[config.mk]
export PLATFORM = asap7
export DESIGN_NAME = stopwatch_counter
export DESIGN_NICKNAME = d
export VERILOG_FILES = /design/src/rtl/stopwatch_pkg.sv /design/src/rtl/bcd_digit_counter.sv /design/src/rtl/stopwatch_counter.sv
export SDC_FILE = /design/constraint.sdc
export NUM_CORES = 1
export LEC_CHECK = 0
export BUFFER_PORTS_ARGS = -buffer_cell BUFx2_ASAP7_75t_R
export CAP_MARGIN = 5
export CORE_MARGIN = 1.5
export CORE_UTILIZATION = 53
export CORNER = TC
export DETAILED_ROUTE_END_ITERATION = 8
export PLACE_DENSITY = 0.78
export SETUP_SLACK_MARGIN = 20.0
export SYNTH_ARGS = -nofsm -noshare
export SYNTH_HDL_FRONTEND = slang
export SYNTH_HIERARCHICAL = 1
export SYNTH_MINIMUM_KEEP_SIZE = 0
export SYNTH_SLANG_ARGS = --single-unit
export TNS_END_PERCENT = 20
[constraint.sdc]
# times in ps, capacitances in fF
create_clock -name sys_clk -period 610 [get_ports sys_clk]
set_input_delay 122 -clock sys_clk [delete_from_list [all_inputs] [get_ports sys_clk]]
set_output_delay 122 -clock sys_clk [all_outputs]
set_load 2 [all_outputs]
[src/rtl/stopwatch_pkg.sv]
// rtl/stopwatch_pkg.sv - shared widths, digit limits and field positions for the stopwatch counter
//
// Purpose : constants shared by stopwatch_counter and bcd_digit_counter.
// Ports   : none (package).
package stopwatch_pkg;

    localparam int BCD_W   = 4;
    localparam int TIME_W  = 24;

    // Largest value a decimal digit or a base-six digit (tens of sec/min) reaches.
    localparam int DEC_MAX = 9;
    localparam int SEX_MAX = 5;

    // LSB position of each digit inside live_time / latched_time.
    localparam int CS_U_LSB  = 0;
    localparam int CS_T_LSB  = 4;
    localparam int SEC_U_LSB = 8;
    localparam int SEC_T_LSB = 12;
    localparam int MIN_U_LSB = 16;
    localparam int MIN_T_LSB = 20;

endpackage

[src/rtl/bcd_digit_counter.sv]
// rtl/bcd_digit_counter.sv - one BCD digit of the stopwatch, wrapping at MAX
//
// Purpose : counts 0..MAX on inc, clears on clr (clr wins), flags carry out.
// Ports   : sys_clk, reset_n (async, active low)
//           clr   - synchronous clear to 0
//           inc   - advance one step this cycle
//           digit - current digit value
//           carry - combinational, inc while digit == MAX (next digit advances)
module bcd_digit_counter
    import stopwatch_pkg::*;
#(
    parameter int MAX = DEC_MAX
) (
    input  logic             sys_clk,
    input  logic             reset_n,
    input  logic             clr,
    input  logic             inc,
    output logic [BCD_W-1:0] digit,
    output logic             carry
);

    logic at_max;

    assign at_max = (digit == BCD_W'(MAX));
    assign carry  = inc & at_max;

    always_ff @(posedge sys_clk or negedge reset_n) begin
        if (!reset_n) begin
            digit <= '0;
        end else if (clr) begin
            digit <= '0;
        end else if (inc) begin
            digit <= at_max ? '0 : digit + BCD_W'(1);
        end
    end

endmodule

[src/rtl/stopwatch_counter.sv]
// rtl/stopwatch_counter.sv - centisecond stopwatch with BCD MM:SS.cc output and stop-event latch
//
// Purpose : clears on count_init rising edge, counts centiseconds while
//           count_enb is high, captures the time on latch_count falling edge.
// Ports   : sys_clk, reset_n (async, active low)
//           count_init   - level, rising edge clears time and prescaler
//           count_enb    - level, high enables counting
//           latch_count  - level, falling edge captures live_time
//           live_time    - BCD {min_t,min_u,sec_t,sec_u,cs_t,cs_u}
//           latched_time - BCD time captured at the last stop event
//           running      - registered count_enb
//           tick         - pulse aligned with each live_time increment
//           overflow     - pulse aligned with the 59:59.99 -> 00:00.00 wrap
module stopwatch_counter
    import stopwatch_pkg::*;
#(
    parameter int TICK_DIV = 500000,
    parameter int PRESC_W  = 19
) (
    input  logic              sys_clk,
    input  logic              reset_n,
    input  logic              count_init,
    input  logic              count_enb,
    input  logic              latch_count,
    output logic [TIME_W-1:0] live_time,
    output logic [TIME_W-1:0] latched_time,
    output logic              running,
    output logic              tick,
    output logic              overflow
);

    logic               init_d;
    logic               latch_d;
    logic               init_rise;
    logic               latch_fall;
    logic [PRESC_W-1:0] presc;
    logic               presc_last;
    logic               tick_now;

    logic [BCD_W-1:0]   d_cs_u, d_cs_t, d_sec_u, d_sec_t, d_min_u, d_min_t;
    logic               c_cs_u, c_cs_t, c_sec_u, c_sec_t, c_min_u, c_min_t;

    assign init_rise  = count_init & ~init_d;
    assign latch_fall = ~latch_count & latch_d;
    assign presc_last = (presc == PRESC_W'(TICK_DIV - 1));

    // Clear suppresses the increment, so tick/overflow stay low in a clear cycle.
    assign tick_now   = count_enb & ~init_rise & presc_last;

    always_ff @(posedge sys_clk or negedge reset_n) begin
        if (!reset_n) begin
            init_d  <= 1'b0;
            latch_d <= 1'b0;
            running <= 1'b0;
        end else begin
            init_d  <= count_init;
            latch_d <= latch_count;
            running <= count_enb;
        end
    end

    // Prescaler holds while disabled so a pause keeps the sub-tick phase.
    always_ff @(posedge sys_clk or negedge reset_n) begin
        if (!reset_n) begin
            presc <= '0;
        end else if (init_rise) begin
            presc <= '0;
        end else if (count_enb) begin
            presc <= presc_last ? '0 : presc + PRESC_W'(1);
        end
    end

    bcd_digit_counter #(.MAX(DEC_MAX)) u_cs_u (
        .sys_clk(sys_clk), .reset_n(reset_n), .clr(init_rise),
        .inc(tick_now), .digit(d_cs_u), .carry(c_cs_u)
    );
    bcd_digit_counter #(.MAX(DEC_MAX)) u_cs_t (
        .sys_clk(sys_clk), .reset_n(reset_n), .clr(init_rise),
        .inc(c_cs_u), .digit(d_cs_t), .carry(c_cs_t)
    );
    bcd_digit_counter #(.MAX(DEC_MAX)) u_sec_u (
        .sys_clk(sys_clk), .reset_n(reset_n), .clr(init_rise),
        .inc(c_cs_t), .digit(d_sec_u), .carry(c_sec_u)
    );
    bcd_digit_counter #(.MAX(SEX_MAX)) u_sec_t (
        .sys_clk(sys_clk), .reset_n(reset_n), .clr(init_rise),
        .inc(c_sec_u), .digit(d_sec_t), .carry(c_sec_t)
    );
    bcd_digit_counter #(.MAX(DEC_MAX)) u_min_u (
        .sys_clk(sys_clk), .reset_n(reset_n), .clr(init_rise),
        .inc(c_sec_t), .digit(d_min_u), .carry(c_min_u)
    );
    bcd_digit_counter #(.MAX(SEX_MAX)) u_min_t (
        .sys_clk(sys_clk), .reset_n(reset_n), .clr(init_rise),
        .inc(c_min_u), .digit(d_min_t), .carry(c_min_t)
    );

    always_comb begin
        live_time = '0;
        live_time[CS_U_LSB  +: BCD_W] = d_cs_u;
        live_time[CS_T_LSB  +: BCD_W] = d_cs_t;
        live_time[SEC_U_LSB +: BCD_W] = d_sec_u;
        live_time[SEC_T_LSB +: BCD_W] = d_sec_t;
        live_time[MIN_U_LSB +: BCD_W] = d_min_u;
        live_time[MIN_T_LSB +: BCD_W] = d_min_t;
    end

    // Pulses register alongside the digits so they line up with the new value.
    // latched_time samples the pre-edge live_time, i.e. the pre-increment value.
    always_ff @(posedge sys_clk or negedge reset_n) begin
        if (!reset_n) begin
            tick         <= 1'b0;
            overflow     <= 1'b0;
            latched_time <= '0;
        end else begin
            tick     <= tick_now;
            overflow <= c_min_t;
            if (latch_fall) begin
                latched_time <= live_time;
            end
        end
    end

endmodule

==> metrics, run 1 <==
final critical-path setup slack 32.4 ps; clk_skew just under 6 ps; Top-Level Pins 56; worst-path maximum fanout 5; largest area contributor in the netlist DFFASRHQNx1_ASAP7_75t_R; total via count in the routed design between 4000 and 5000; final WL 1040 um; number of violations reported at the end of detailed-routing iteration 0 ~140; filler cell count 520; type of element capturing the critical path flop; Logic pwr share 11.0%; origin of the critical flop-to-flop path presc[0]; final core area utilization about two thirds; CTS clock-pin slew for the worst setup and hold paths 37 ps; most common library cells after synthesis DFFASRHQNx1_ASAP7_75t_R, INVx1_ASAP7_75t_R, AO21x1_ASAP7_75t_R; worst slew margin relative to its limit between 30 and 40%; worst hold path depth 1; pre-CTS setup slack -2.76 ps; H-tree depth 3; setup repair after global routing missed its margin true; number of standard cells in the layout, taps in and fillers out roughly 630; result of the run finished clean; hold violation total from the final report 0; combined area of the multi-input logic cells between 20 and 25 um^2; required time at the worst-slack endpoint between 600 and 700 ps; Site Rows 37; count of clock tree sinks 72; wire length on M4 roughly 93 um; static leakage power 58.4 nW; Die W 13.3 um; r2r setup slk between 30 and 40 ps; top achievable clock speed approximately 1700 MHz; most instantiated library cell after synthesis DFFASRHQNx1_ASAP7_75t_R; number of global-route vias before repair approximately 3700; fin area between 60 and 70 um^2; proportion of register bits with asynchronous set or reset after synthesis 100%; endpoint arrival time on the critical path around 620 ps; antenna violation net count after detailed routing 0; Worst-Margin Slew between 200 and 250 ps; Max Buffers Root-to-Sink 2; overflow left after global routing 0; dpl cells about 600; Buffers on Ports 55; worst r2r path cells 16; destination of the worst register-to-register timing path u_min_t/digit[2]; Clock Latency Late Sink roughly 64 ps; synth top area cells DFFASRHQNx1_ASAP7_75t_R, AO21x1_ASAP7_75t_R, AND2x2_ASAP7_75t_R; Clk network pwr share 46.8%; Fin Setup TNS 0 ps; cell chosen for the clock root BUFx2_ASAP7_75t_R; layout cell share with drive strength beyond 1 a little under two fifths; # resized after CTS 0; Routed wire per std cell 1.66 um; highest cell delay on the worst timing path 69 ps; post-synthesis sequential area ratio 48.7%; final setup violation count 0; net count reported at finish around 550; Sw Pwr ~66 uW; mean instance size in the synthesized netlist about 0.14 um^2; Post-DP Area between 60 and 70 um^2; number of distinct library cells after synthesis 38; Pre-Repair DR Iteration Count 3; Area growth, synth to finish 22.2%; wl on M2 ~390 um; worst hold path startpoint count_init; worst supply voltage drop on vdd between 1 and 1.5 mV; clock tree from TritonCTS done; share of power burned in registers 42.2%; power density relative to cell area ~2900 mW/mm^2; drt drc 0; endpoint with the worst hold slack init_d; core region area around 100 um^2; startpoint types flop; flop and latch count out of synthesis 72; routability-driven placement congestion ratio between 0.5 and 0.6; post-detail-place hpwl roughly 770 um; mapped cell area 56.1 um^2; Via-to-Cell Ratio around 6.5; initial core utilization 54.7%; slowest library cell on the worst path DFFASRHQNx1_ASAP7_75t_R; dominant synthesized flop cell DFFASRHQNx1_ASAP7_75t_R; total die area about 180 um^2; count of inserted antenna diode cells 0; largest net degree at the start of global routing 41; height of the chip between 10 and 15 um; global-route wire length before repair 1720 um; sequence of cells on the critical path OR4x2, OR2x2, OR4x1, NOR2x1, AND2x4, AND4x2, AND2x4, AND4x2, AND2x4, AND4x2, AND5x2, AND2x4, AND4x2, INVx2, OR5x2, OAI21x1; post-route clock period utilization roughly 95%; type of the setup path with the least slack reg2reg; Storage cell area roughly 27 um^2; max-slew violation count 0; cell count after synthesis around 400; number of maximum-capacitance violations 0; Synth top area share 48.7%; internal power component about 130 uW; net switching fraction of the power about 34%; M3 wire len between 500 and 600 um; number of CTS-inserted buffers 9; overall global routing resource usage 7.25%; minimum clock period after layout 578 ps; Worst Hold Class in2reg; Ys Warns 38
timing repair:
item,CTS,global route
hold buffers,0,0
endpoints found under the setup margin,3,5
pin swaps,1,6
setup buffers,6,7
final cells by class:
type	instances	share of cell area (%)
clock buffer	13	2.06
sequential	72	39.8
tie	72	4.60
multi-input combinational	229	34.3
timing repair buffer	85	9.68
tap	74	3.15
clock inverter	3	0.362
inverter	79	6.04
state kept, by name, indices dropped and copies added, names as in the netlist:
register	cells
latched_time	24
presc	19
u_cs_t/digit	4
u_cs_u/digit	4
u_min_t/digit	4
u_min_u/digit	4
u_sec_t/digit	4
u_sec_u/digit	4
init_d	1
latch_d	1
overflow	1
running	1
tick	1
power by group through the flow:
stage               clock network [mW]  logic [mW]  registers (mW)
finish                          0.0916      0.0215          0.0825
global placement                     0      0.0212          0.0854
floorplan                            0      0.0133          0.0863
detailed placement                   0      0.0214          0.0855
CTS                             0.0927      0.0214          0.0825
global route                    0.0983      0.0228          0.0825
cells in the final DEF, fill, tap and decap left out, types with 3 or more instances in the layout:
cell	count
OR3x1_ASAP7_75t_R	14
OA21x2_ASAP7_75t_R	9
AND5x1_ASAP7_75t_R	4
INVx2_ASAP7_75t_R	11
AND4x1_ASAP7_75t_R	4
XOR2x2_ASAP7_75t_R	4
INVx3_ASAP7_75t_R	6
AND4x2_ASAP7_75t_R	4
BUFx2_ASAP7_75t_R	64
OR5x1_ASAP7_75t_R	5
TIEHIx1_ASAP7_75t_R	72
INVx5_ASAP7_75t_R	5
INVx1_ASAP7_75t_R	56
OA211x2_ASAP7_75t_R	3
AND2x4_ASAP7_75t_R	4
INVx4_ASAP7_75t_R	4
BUFx3_ASAP7_75t_R	30
NOR2x1_ASAP7_75t_R	11
OAI21x1_ASAP7_75t_R	10
DFFASRHQNx1_ASAP7_75t_R	72
AOI21x1_ASAP7_75t_R	6
AND3x2_ASAP7_75t_R	4
OR2x2_ASAP7_75t_R	10
AND3x1_ASAP7_75t_R	10
OR4x1_ASAP7_75t_R	20
AND2x2_ASAP7_75t_R	33
XNOR2x2_ASAP7_75t_R	7
NAND2x1_ASAP7_75t_R	13
AO21x1_ASAP7_75t_R	41
critical path, delay by kind of cell (launching register included):
family | cells | cell delay, ps
AO/OA/AOI/OAI | 1 | 10
buffers and inverters | 1 | 11
flip-flops | 1 | 69
AND/OR/NAND/NOR | 14 | 467
worst max path at each step:
| stage | from | end | slack (ps) | cells after the start |
|---|---|---|---|---|
| finish | presc[0] | u_min_t/digit[2] | 32 | 16 |
| floorplan | presc[0] | u_min_t/digit[2] | -25 | 16 |
| global route | presc[3] | u_min_t/digit[2] | 19 | 16 |
| CTS | presc[15] | u_min_t/digit[2] | 21 | 16 |
| global placement | presc[17] | u_min_t/digit[2] | 5 | 16 |
| detailed placement | presc[17] | u_min_t/digit[2] | -3 | 16 |
routing by layer:
| layer | part of all wire (%) | GRT usage [%] | vias up |
|---|---|---|---|
| M4 | 8.9 | 1.75 | 44 |
| M2 | 38 | 16.4 | 2229 |
| M1 | - | - | 1543 |
| M7 | 0 | 0 | - |
| M3 | 50 | 15.0 | 258 |
| M5 | 3.0 | 2.23 | 0 |
| M6 | 0 | 0 | 0 |
metrics by stage:
stage                     hold slack (ps)  power (mW)
final                                54.5       0.196
after global routing                 47.1       0.204
after CTS                            52.1       0.197
after detailed placement             69.7       0.107
after global placement               69.3       0.107
after floorplan                      68.3      0.0995
cells by family after synthesis:
logic type             synth area share [%]
AO/OA/AOI/OAI                          14.0
other                                 0.546
AND/OR/NAND/NOR                        24.4
buffers and inverters                  9.23
flip-flops                             48.7
XOR/XNOR                               3.15
No activity file was read; power rests on OpenSTA's default activity.
==> run 2, diff against run 1 <==
--- a/config.mk
+++ b/config.mk
@@ -6,8 +6,8 @@
 export NUM_CORES = 1
 export LEC_CHECK = 0
 export BUFFER_PORTS_ARGS = -buffer_cell BUFx2_ASAP7_75t_R
-export CAP_MARGIN = 5
-export CORE_MARGIN = 1.5
+export CAP_MARGIN = 20
+export CORE_MARGIN = 2
 export CORE_UTILIZATION = 53
 export CORNER = TC
 export DETAILED_ROUTE_END_ITERATION = 8
==> run 2 against run 1 <==
Against the previous run: sequential cell count stayed put; sequential share of layout area is 0.25 points higher; design area is 0.62% lower; routed wire length is 4.3% higher; final cell count is 0.80% lower; utilization is 0.061 points lower; clock-buffer cell count is 1 higher; worst hold slack better by 2.1 ps.
==> metrics, run 2 (synthesis gave the netlist of run 1 again) <==
number of maximum-capacitance violations 0 (unchanged); required time at the worst-slack endpoint 656 ps (about the same); worst slew margin relative to its limit 27.0% (was 31.1%); Max Buffers Root-to-Sink 2 (unchanged); post-route clock period utilization 94.5% (was 94.7%); cell chosen for the clock root BUFx2_ASAP7_75t_R (unchanged); number of global-route vias before repair 3634 (was 3705); Via-to-Cell Ratio 6.46 (was 6.50); net count reported at finish 549 (was 553); max-slew violation count 0 (unchanged); global-route wire length before repair 1790 um (was 1720 um); number of buffers inserted by hold repair at cts 0 (unchanged); clock tree from TritonCTS done (unchanged); worst hold slack 56.6 ps (was 54.5 ps); minimum clock period after layout 576 ps (was 578 ps); worst hold path depth 1 (unchanged); Sw Pwr 62.2 uW (was 65.5 uW); Clk network pwr share 46.1% (was 46.8%); H-tree depth 3 (unchanged); internal power component 131 uW (was 130 uW); Worst Hold Class in2reg (unchanged); worst supply voltage drop on vdd 1.23 mV (was 1.20 mV); Area growth, synth to finish 21.4% (was 22.2%); net switching fraction of the power 32.1% (was 33.5%); commonest cells after routing, fill and taps aside DFFASRHQNx1_ASAP7_75t_R, TIEHIx1_ASAP7_75t_R, BUFx2_ASAP7_75t_R (unchanged); largest net degree at the start of global routing 43 (was 41); Most flops, register latched_time (unchanged); worst-path maximum fanout 5 (unchanged); antenna violation net count after detailed routing 0 (unchanged); layout cell share with drive strength beyond 1 37.2% (was 37.8%); hold violation total from the final report 0 (unchanged); M3 wire len 566 um (was 522 um); drt drc 0 (unchanged); Die W 14.3 um (was 13.3 um); top achievable clock speed 1740 MHz (was 1730 MHz); total die area 204 um^2 (was 177 um^2); final WL 1090 um (was 1040 um); endpoint arrival time on the critical path 622 ps (was 624 ps); Buffers on Ports 55 (unchanged); wire length on M4 80 um (was 93 um); number of CTS-inserted buffers 9 (unchanged); type of element capturing the critical path flop (unchanged); final setup violation count 0 (unchanged); leading registers by flop count latched_time: 24 flops, presc: 19 flops (unchanged); Max Used Layer M5 (unchanged); startpoint types flop (unchanged); max FFs per register 24 (unchanged); wl on M2 410 um (was 394 um); type of the setup path with the least slack reg2reg (unchanged); final core area utilization 66.8% (was 66.9%); overall global routing resource usage 6.50% (was 7.25%); setup repair after global routing missed its margin false (was true); Clock Latency Late Sink 64 ps (about the same); core region area 102 um^2 (about the same); initial core utilization 55.0% (was 54.7%); overflow left after global routing 0 (unchanged); routability-driven placement congestion ratio 0.571 (was 0.531); result of the run finished clean (unchanged); Top-Level Pins 56 (unchanged); Site Rows 37 (unchanged); Pre-Repair DR Iteration Count 4 (was 3); Worst-Margin Slew 234 ps (was 221 ps); number of violations reported at the end of detailed-routing iteration 0 109 (was 139); CTS clock-pin slew for the worst setup and hold paths 33 ps (was 37 ps); height of the chip 14.3 um (was 13.3 um); post-detail-place hpwl 816 um (was 766 um); total via count in the routed design 4020 (was 4074); count of clock tree sinks 72 (unchanged); Routed wire per std cell 1.75 um (was 1.66 um); static leakage power 57.5 nW (was 58.4 nW); worst r2r path cells 16 (unchanged); share of power burned in registers 42.7% (was 42.2%); power density relative to cell area 2840 mW/mm^2 (was 2850 mW/mm^2); Logic pwr share 11.2% (was 11.0%); clk_skew 6.02 ps (was 5.93 ps); count of inserted antenna diode cells 0 (unchanged)
[run 2: cell types whose count changed in the layout (fill, tap and decap cells not counted), sizes merged]
cell | before | now
INV | 82 | 80
BUF | 98 | 95
[run 2: final timing paths]
check | from | endpoint | slack [ps]
max in group asynchronous | reset_n | latched_time[13] | 399
worst max register to register | presc[9] | u_min_t/digit[2] | 34
min in group asynchronous | reset_n | latched_time[3] | 88
worst min-delay path | count_init | init_d | 57
worst min register to register | latched_time[17] | latched_time[17] | 68
worst max-delay path | presc[9] | u_min_t/digit[2] | 34
[run 2: layout make-up]
cell class	instances	area, um^2
clock buffers	14	1.52
clock inverters	1	0.0729
fillers	531	33.9
inverters	79	4.14
multi-input cells	229	23.5
flip-flops and latches	72	27.3
well taps	74	2.16
tie cells	72	3.15
repair buffers	81	6.28
[run 2: repair_timing]
action,in CTS,in global routing
gates resized for setup,0,0
pin swaps,3,5
setup buffers,6,4
endpoints found under the setup margin,3,3
[run 2: power groups by stage]
stage	clock, mW	combinational [mW]	sequential, mW
5_1_grt	0.0960	0.0229	0.0826
4_1_cts	0.0903	0.0215	0.0826
2_1_floorplan	0	0.0133	0.0863
3_3_place_gp	0	0.0212	0.0854
6_report	0.0893	0.0216	0.0826
3_5_place_dp	0	0.0214	0.0855
[run 2: through the flow]
stage	TNS (ps)	worst slack [ps]	cell area, um^2	total power, mW	instances
global placement	0	5.24	65.6	0.107	597
floorplan	-52.9	-24.9	59.1	0.0995	463
detailed placement	-2.83	-2.83	65.6	0.107	597
CTS	0	21.7	67.8	0.194	618
finish	0	33.7	68.1	0.193	622
global route	0	20.9	68.1	0.201	622
[run 2: worst max-delay path, stage by stage (launching register included)]
cell and delay [ps]:
DFFASRHQNx1_ASAP7_75t_R 74, INVx1_ASAP7_75t_R 20, OR5x1_ASAP7_75t_R 50, OR4x1_ASAP7_75t_R 45, NOR2x1_ASAP7_75t_R 18, AND2x4_ASAP7_75t_R 25
AND4x2_ASAP7_75t_R 36, AND2x4_ASAP7_75t_R 22, AND4x2_ASAP7_75t_R 40, AND2x4_ASAP7_75t_R 22, AND4x2_ASAP7_75t_R 35, AND5x2_ASAP7_75t_R 36
AND2x4_ASAP7_75t_R 21, AND4x2_ASAP7_75t_R 36, INVx2_ASAP7_75t_R 10, OR5x2_ASAP7_75t_R 54, OAI21x1_ASAP7_75t_R 11
[run 2: metal layers]
metal / up-vias / global-route usage (%)
M6: 0 / 0
M2: 2171 / 14.5
M7: - / 0
M5: 0 / 2.09
M4: 48 / 1.33
M3: 267 / 13.6
M1: 1534 / -
==> run 3, diff against run 2 <==
--- a/config.mk
+++ b/config.mk
@@ -7,6 +7,7 @@
 export LEC_CHECK = 0
 export BUFFER_PORTS_ARGS = -buffer_cell BUFx2_ASAP7_75t_R
 export CAP_MARGIN = 20
+export CORE_ASPECT_RATIO = 1.5
 export CORE_MARGIN = 2
 export CORE_UTILIZATION = 53
 export CORNER = TC
==> run 3 against run 2 <==
Against the previous run: utilization is 0.082 points lower; clock power is 1% higher; routed wire length is 5.2% higher; register-to-register slack worse by 3 ps; sequential share of layout area is 0.47 points lower; largest power group unchanged.
==> metrics, run 3 (synthesis gave the netlist of run 1 again) <==
filler cell count 533 (was 531); CTS clock-pin slew for the worst setup and hold paths 24 ps (was 33 ps); layout cell share with drive strength beyond 1 37.6% (was 37.2%); global-route wire length before repair 1820 um (was 1790 um); power density relative to cell area 2840 mW/mm^2 (about the same); clock tree from TritonCTS done (unchanged); final WL 1140 um (was 1090 um); number of maximum-capacitance violations 0 (unchanged); Crit. path cell count 16 (unchanged); hold violation total from the final report 0 (unchanged); share of power burned in registers 42.4% (was 42.7%); net count reported at finish 551 (was 549); routability-driven placement congestion ratio 0.565 (was 0.571); Clock Latency Late Sink 63 ps (was 64 ps); top achievable clock speed 1730 MHz (was 1740 MHz); post-layout total power 196 uW (was 193 uW); commonest cells after routing, fill and taps aside DFFASRHQNx1_ASAP7_75t_R, TIEHIx1_ASAP7_75t_R, BUFx2_ASAP7_75t_R (unchanged); number of violations reported at the end of detailed-routing iteration 0 134 (was 109); leading registers by flop count latched_time: 24 flops, presc: 19 flops (unchanged); cell chosen for the clock root BUFx4_ASAP7_75t_R (was BUFx2_ASAP7_75t_R); internal power component 129 uW (was 131 uW); Via-to-Cell Ratio 6.33 (was 6.46); setup repair after global routing missed its margin false (unchanged); highest cell delay on the worst timing path 67 ps (was 74 ps); total via count in the routed design 4072 (was 4020); core region area 103 um^2 (was 102 um^2); number of global-route vias before repair 3742 (was 3634); sequence of cells on the critical path OR3x1, OR5x1, OR4x1, NOR2x1, AND2x4, AND4x2, AND2x4, AND4x2, AND2x4, AND4x2, AND5x2, AND2x4, AND4x2, INVx2, OR5x2, OAI21x1 (was INVx1, OR5x1, OR4x1, NOR2x1, AND2x4, AND4x2, AND2x4, AND4x2, AND2x4, AND4x2, AND5x2, AND2x4, AND4x2, INVx2, OR5x2, OAI21x1); dpl cells 618 (was 597); worst hold path depth 1 (unchanged); max FFs per register 24 (unchanged); Sw Pwr 66.8 uW (was 62.2 uW); result of the run finished clean (unchanged); endpoint arrival time on the critical path 624 ps (was 622 ps); Most flops, register latched_time (unchanged); post-route clock period utilization 94.9% (was 94.5%); minimum clock period after layout 579 ps (was 576 ps); overall global routing resource usage 6.68% (was 6.50%); M3 wire len 645 um (was 566 um); count of clock tree sinks 72 (unchanged); kind of cell adding the most delay to the critical path simple AND/OR/NAND/NOR gates (unchanged); wl on M2 385 um (was 410 um); net switching fraction of the power 34.1% (was 32.1%); slowest library cell on the worst path DFFASRHQNx1_ASAP7_75t_R (unchanged); Area growth, synth to finish 22.8% (was 21.4%); Site Rows 46 (was 37); drt drc 0 (unchanged); largest net degree at the start of global routing 54 (was 43); Max Used Layer M5 (unchanged); worst slew margin relative to its limit 24.9% (was 27.0%); startpoint types flop (unchanged); post-detail-place hpwl 851 um (was 816 um); Logic pwr share 11.4% (was 11.2%); Fin Setup TNS 0 ps (unchanged); Top-Level Pins 56 (unchanged); Buffers on Ports 55 (unchanged); Max Buffers Root-to-Sink 2 (unchanged); combined buffer and inverter count along the critical path 1 (was 2); required time at the worst-slack endpoint 655 ps (was 656 ps); number of CTS-inserted buffers 9 (unchanged); Routed wire per std cell 1.78 um (was 1.75 um); H-tree depth 3 (unchanged); clk_skew 3.98 ps (was 6.02 ps); initial core utilization 54.3% (was 55.0%); final setup violation count 0 (unchanged); type of element capturing the critical path flop (unchanged); total die area 206 um^2 (was 204 um^2); static leakage power 58.0 nW (was 57.5 nW); Pre-Repair DR Iteration Count 2 (was 4); number of buffers inserted by hold repair at cts 0 (unchanged); Clk network pwr share 46.2% (was 46.1%); Die W 12.4 um (was 14.3 um); Worst-Margin Slew 240 ps (was 234 ps); wire length on M4 81 um (was 80 um); worst-path maximum fanout 5 (unchanged); worst supply voltage drop on vdd 1.17 mV (was 1.23 mV); overflow left after global routing 0 (unchanged); Worst Hold Class in2reg (unchanged); antenna violation net count after detailed routing 0 (unchanged); worst hold slack 59.7 ps (was 56.6 ps); worst r2r path cells 16 (unchanged); height of the chip 16.6 um (was 14.3 um); number of standard cells in the layout, taps in and fillers out 643 (was 622); count of inserted antenna diode cells 0 (unchanged); type of the setup path with the least slack reg2reg (unchanged); max-slew violation count 0 (unchanged)
==> run 3: final timing paths <==
kind / start / endpoint / slack, ps
max: presc[17] / u_min_t/digit[2] / 31
min: count_init / init_d / 60
max reg2reg: presc[17] / u_min_t/digit[2] / 31
min reg2reg: latched_time[10] / latched_time[10] / 69
max in group asynchronous: reset_n / presc[12] / 387
min in group asynchronous: reset_n / overflow / 98
==> run 3: area by class of cell <==
type	count	area (um^2)	share of cell area [%]
Sequential cell	72	27.3	39.6
Multi-Input combinational cell	229	23.6	34.2
Timing Repair Buffer	83	6.46	9.37
Tie cell	72	3.15	4.57
Clock inverter	4	0.335	0.487
Tap cell	92	2.68	3.89
Inverter	79	4.14	6.01
Clock buffer	12	1.27	1.84
==> run 3: power by group through the flow <==
stage / combinational (mW) / clock (mW) / sequential, mW
floorplan: 0.0133 / 0 / 0.0863
finish: 0.0224 / 0.0904 / 0.0828
global placement: 0.0214 / 0 / 0.0854
detailed placement: 0.0216 / 0 / 0.0855
CTS: 0.0216 / 0.0914 / 0.0829
global route: 0.0237 / 0.0963 / 0.0829
==> run 3: stage by stage <==
stage          util, %  setup slack [ps]  instance area, um^2
2_1_floorplan        -             -24.9                 59.1
3_3_place_gp      64.3              14.5                 66.4
3_5_place_dp      64.3              7.70                 66.4
4_1_cts           66.0              20.2                 68.2
5_1_grt           66.7              20.3                 68.9
6_report          66.7              31.0                 68.9
==> run 3: timing repair <==
item | in CTS | in global routing
pin swaps | 2 | 4
setup endpoints to repair | 3 | 4
resized for setup | 0 | 1
setup buffers | 2 | 7
==> run 3: layer usage <==
| layer | track usage [%] | up-vias |
|---|---|---|
| M6 | 0 | 0 |
| M7 | 0 | - |
| M2 | 13.1 | 2244 |
| M5 | 1.90 | 0 |
| M3 | 15.4 | 243 |
| M4 | 1.65 | 46 |
| M1 | - | 1539 |
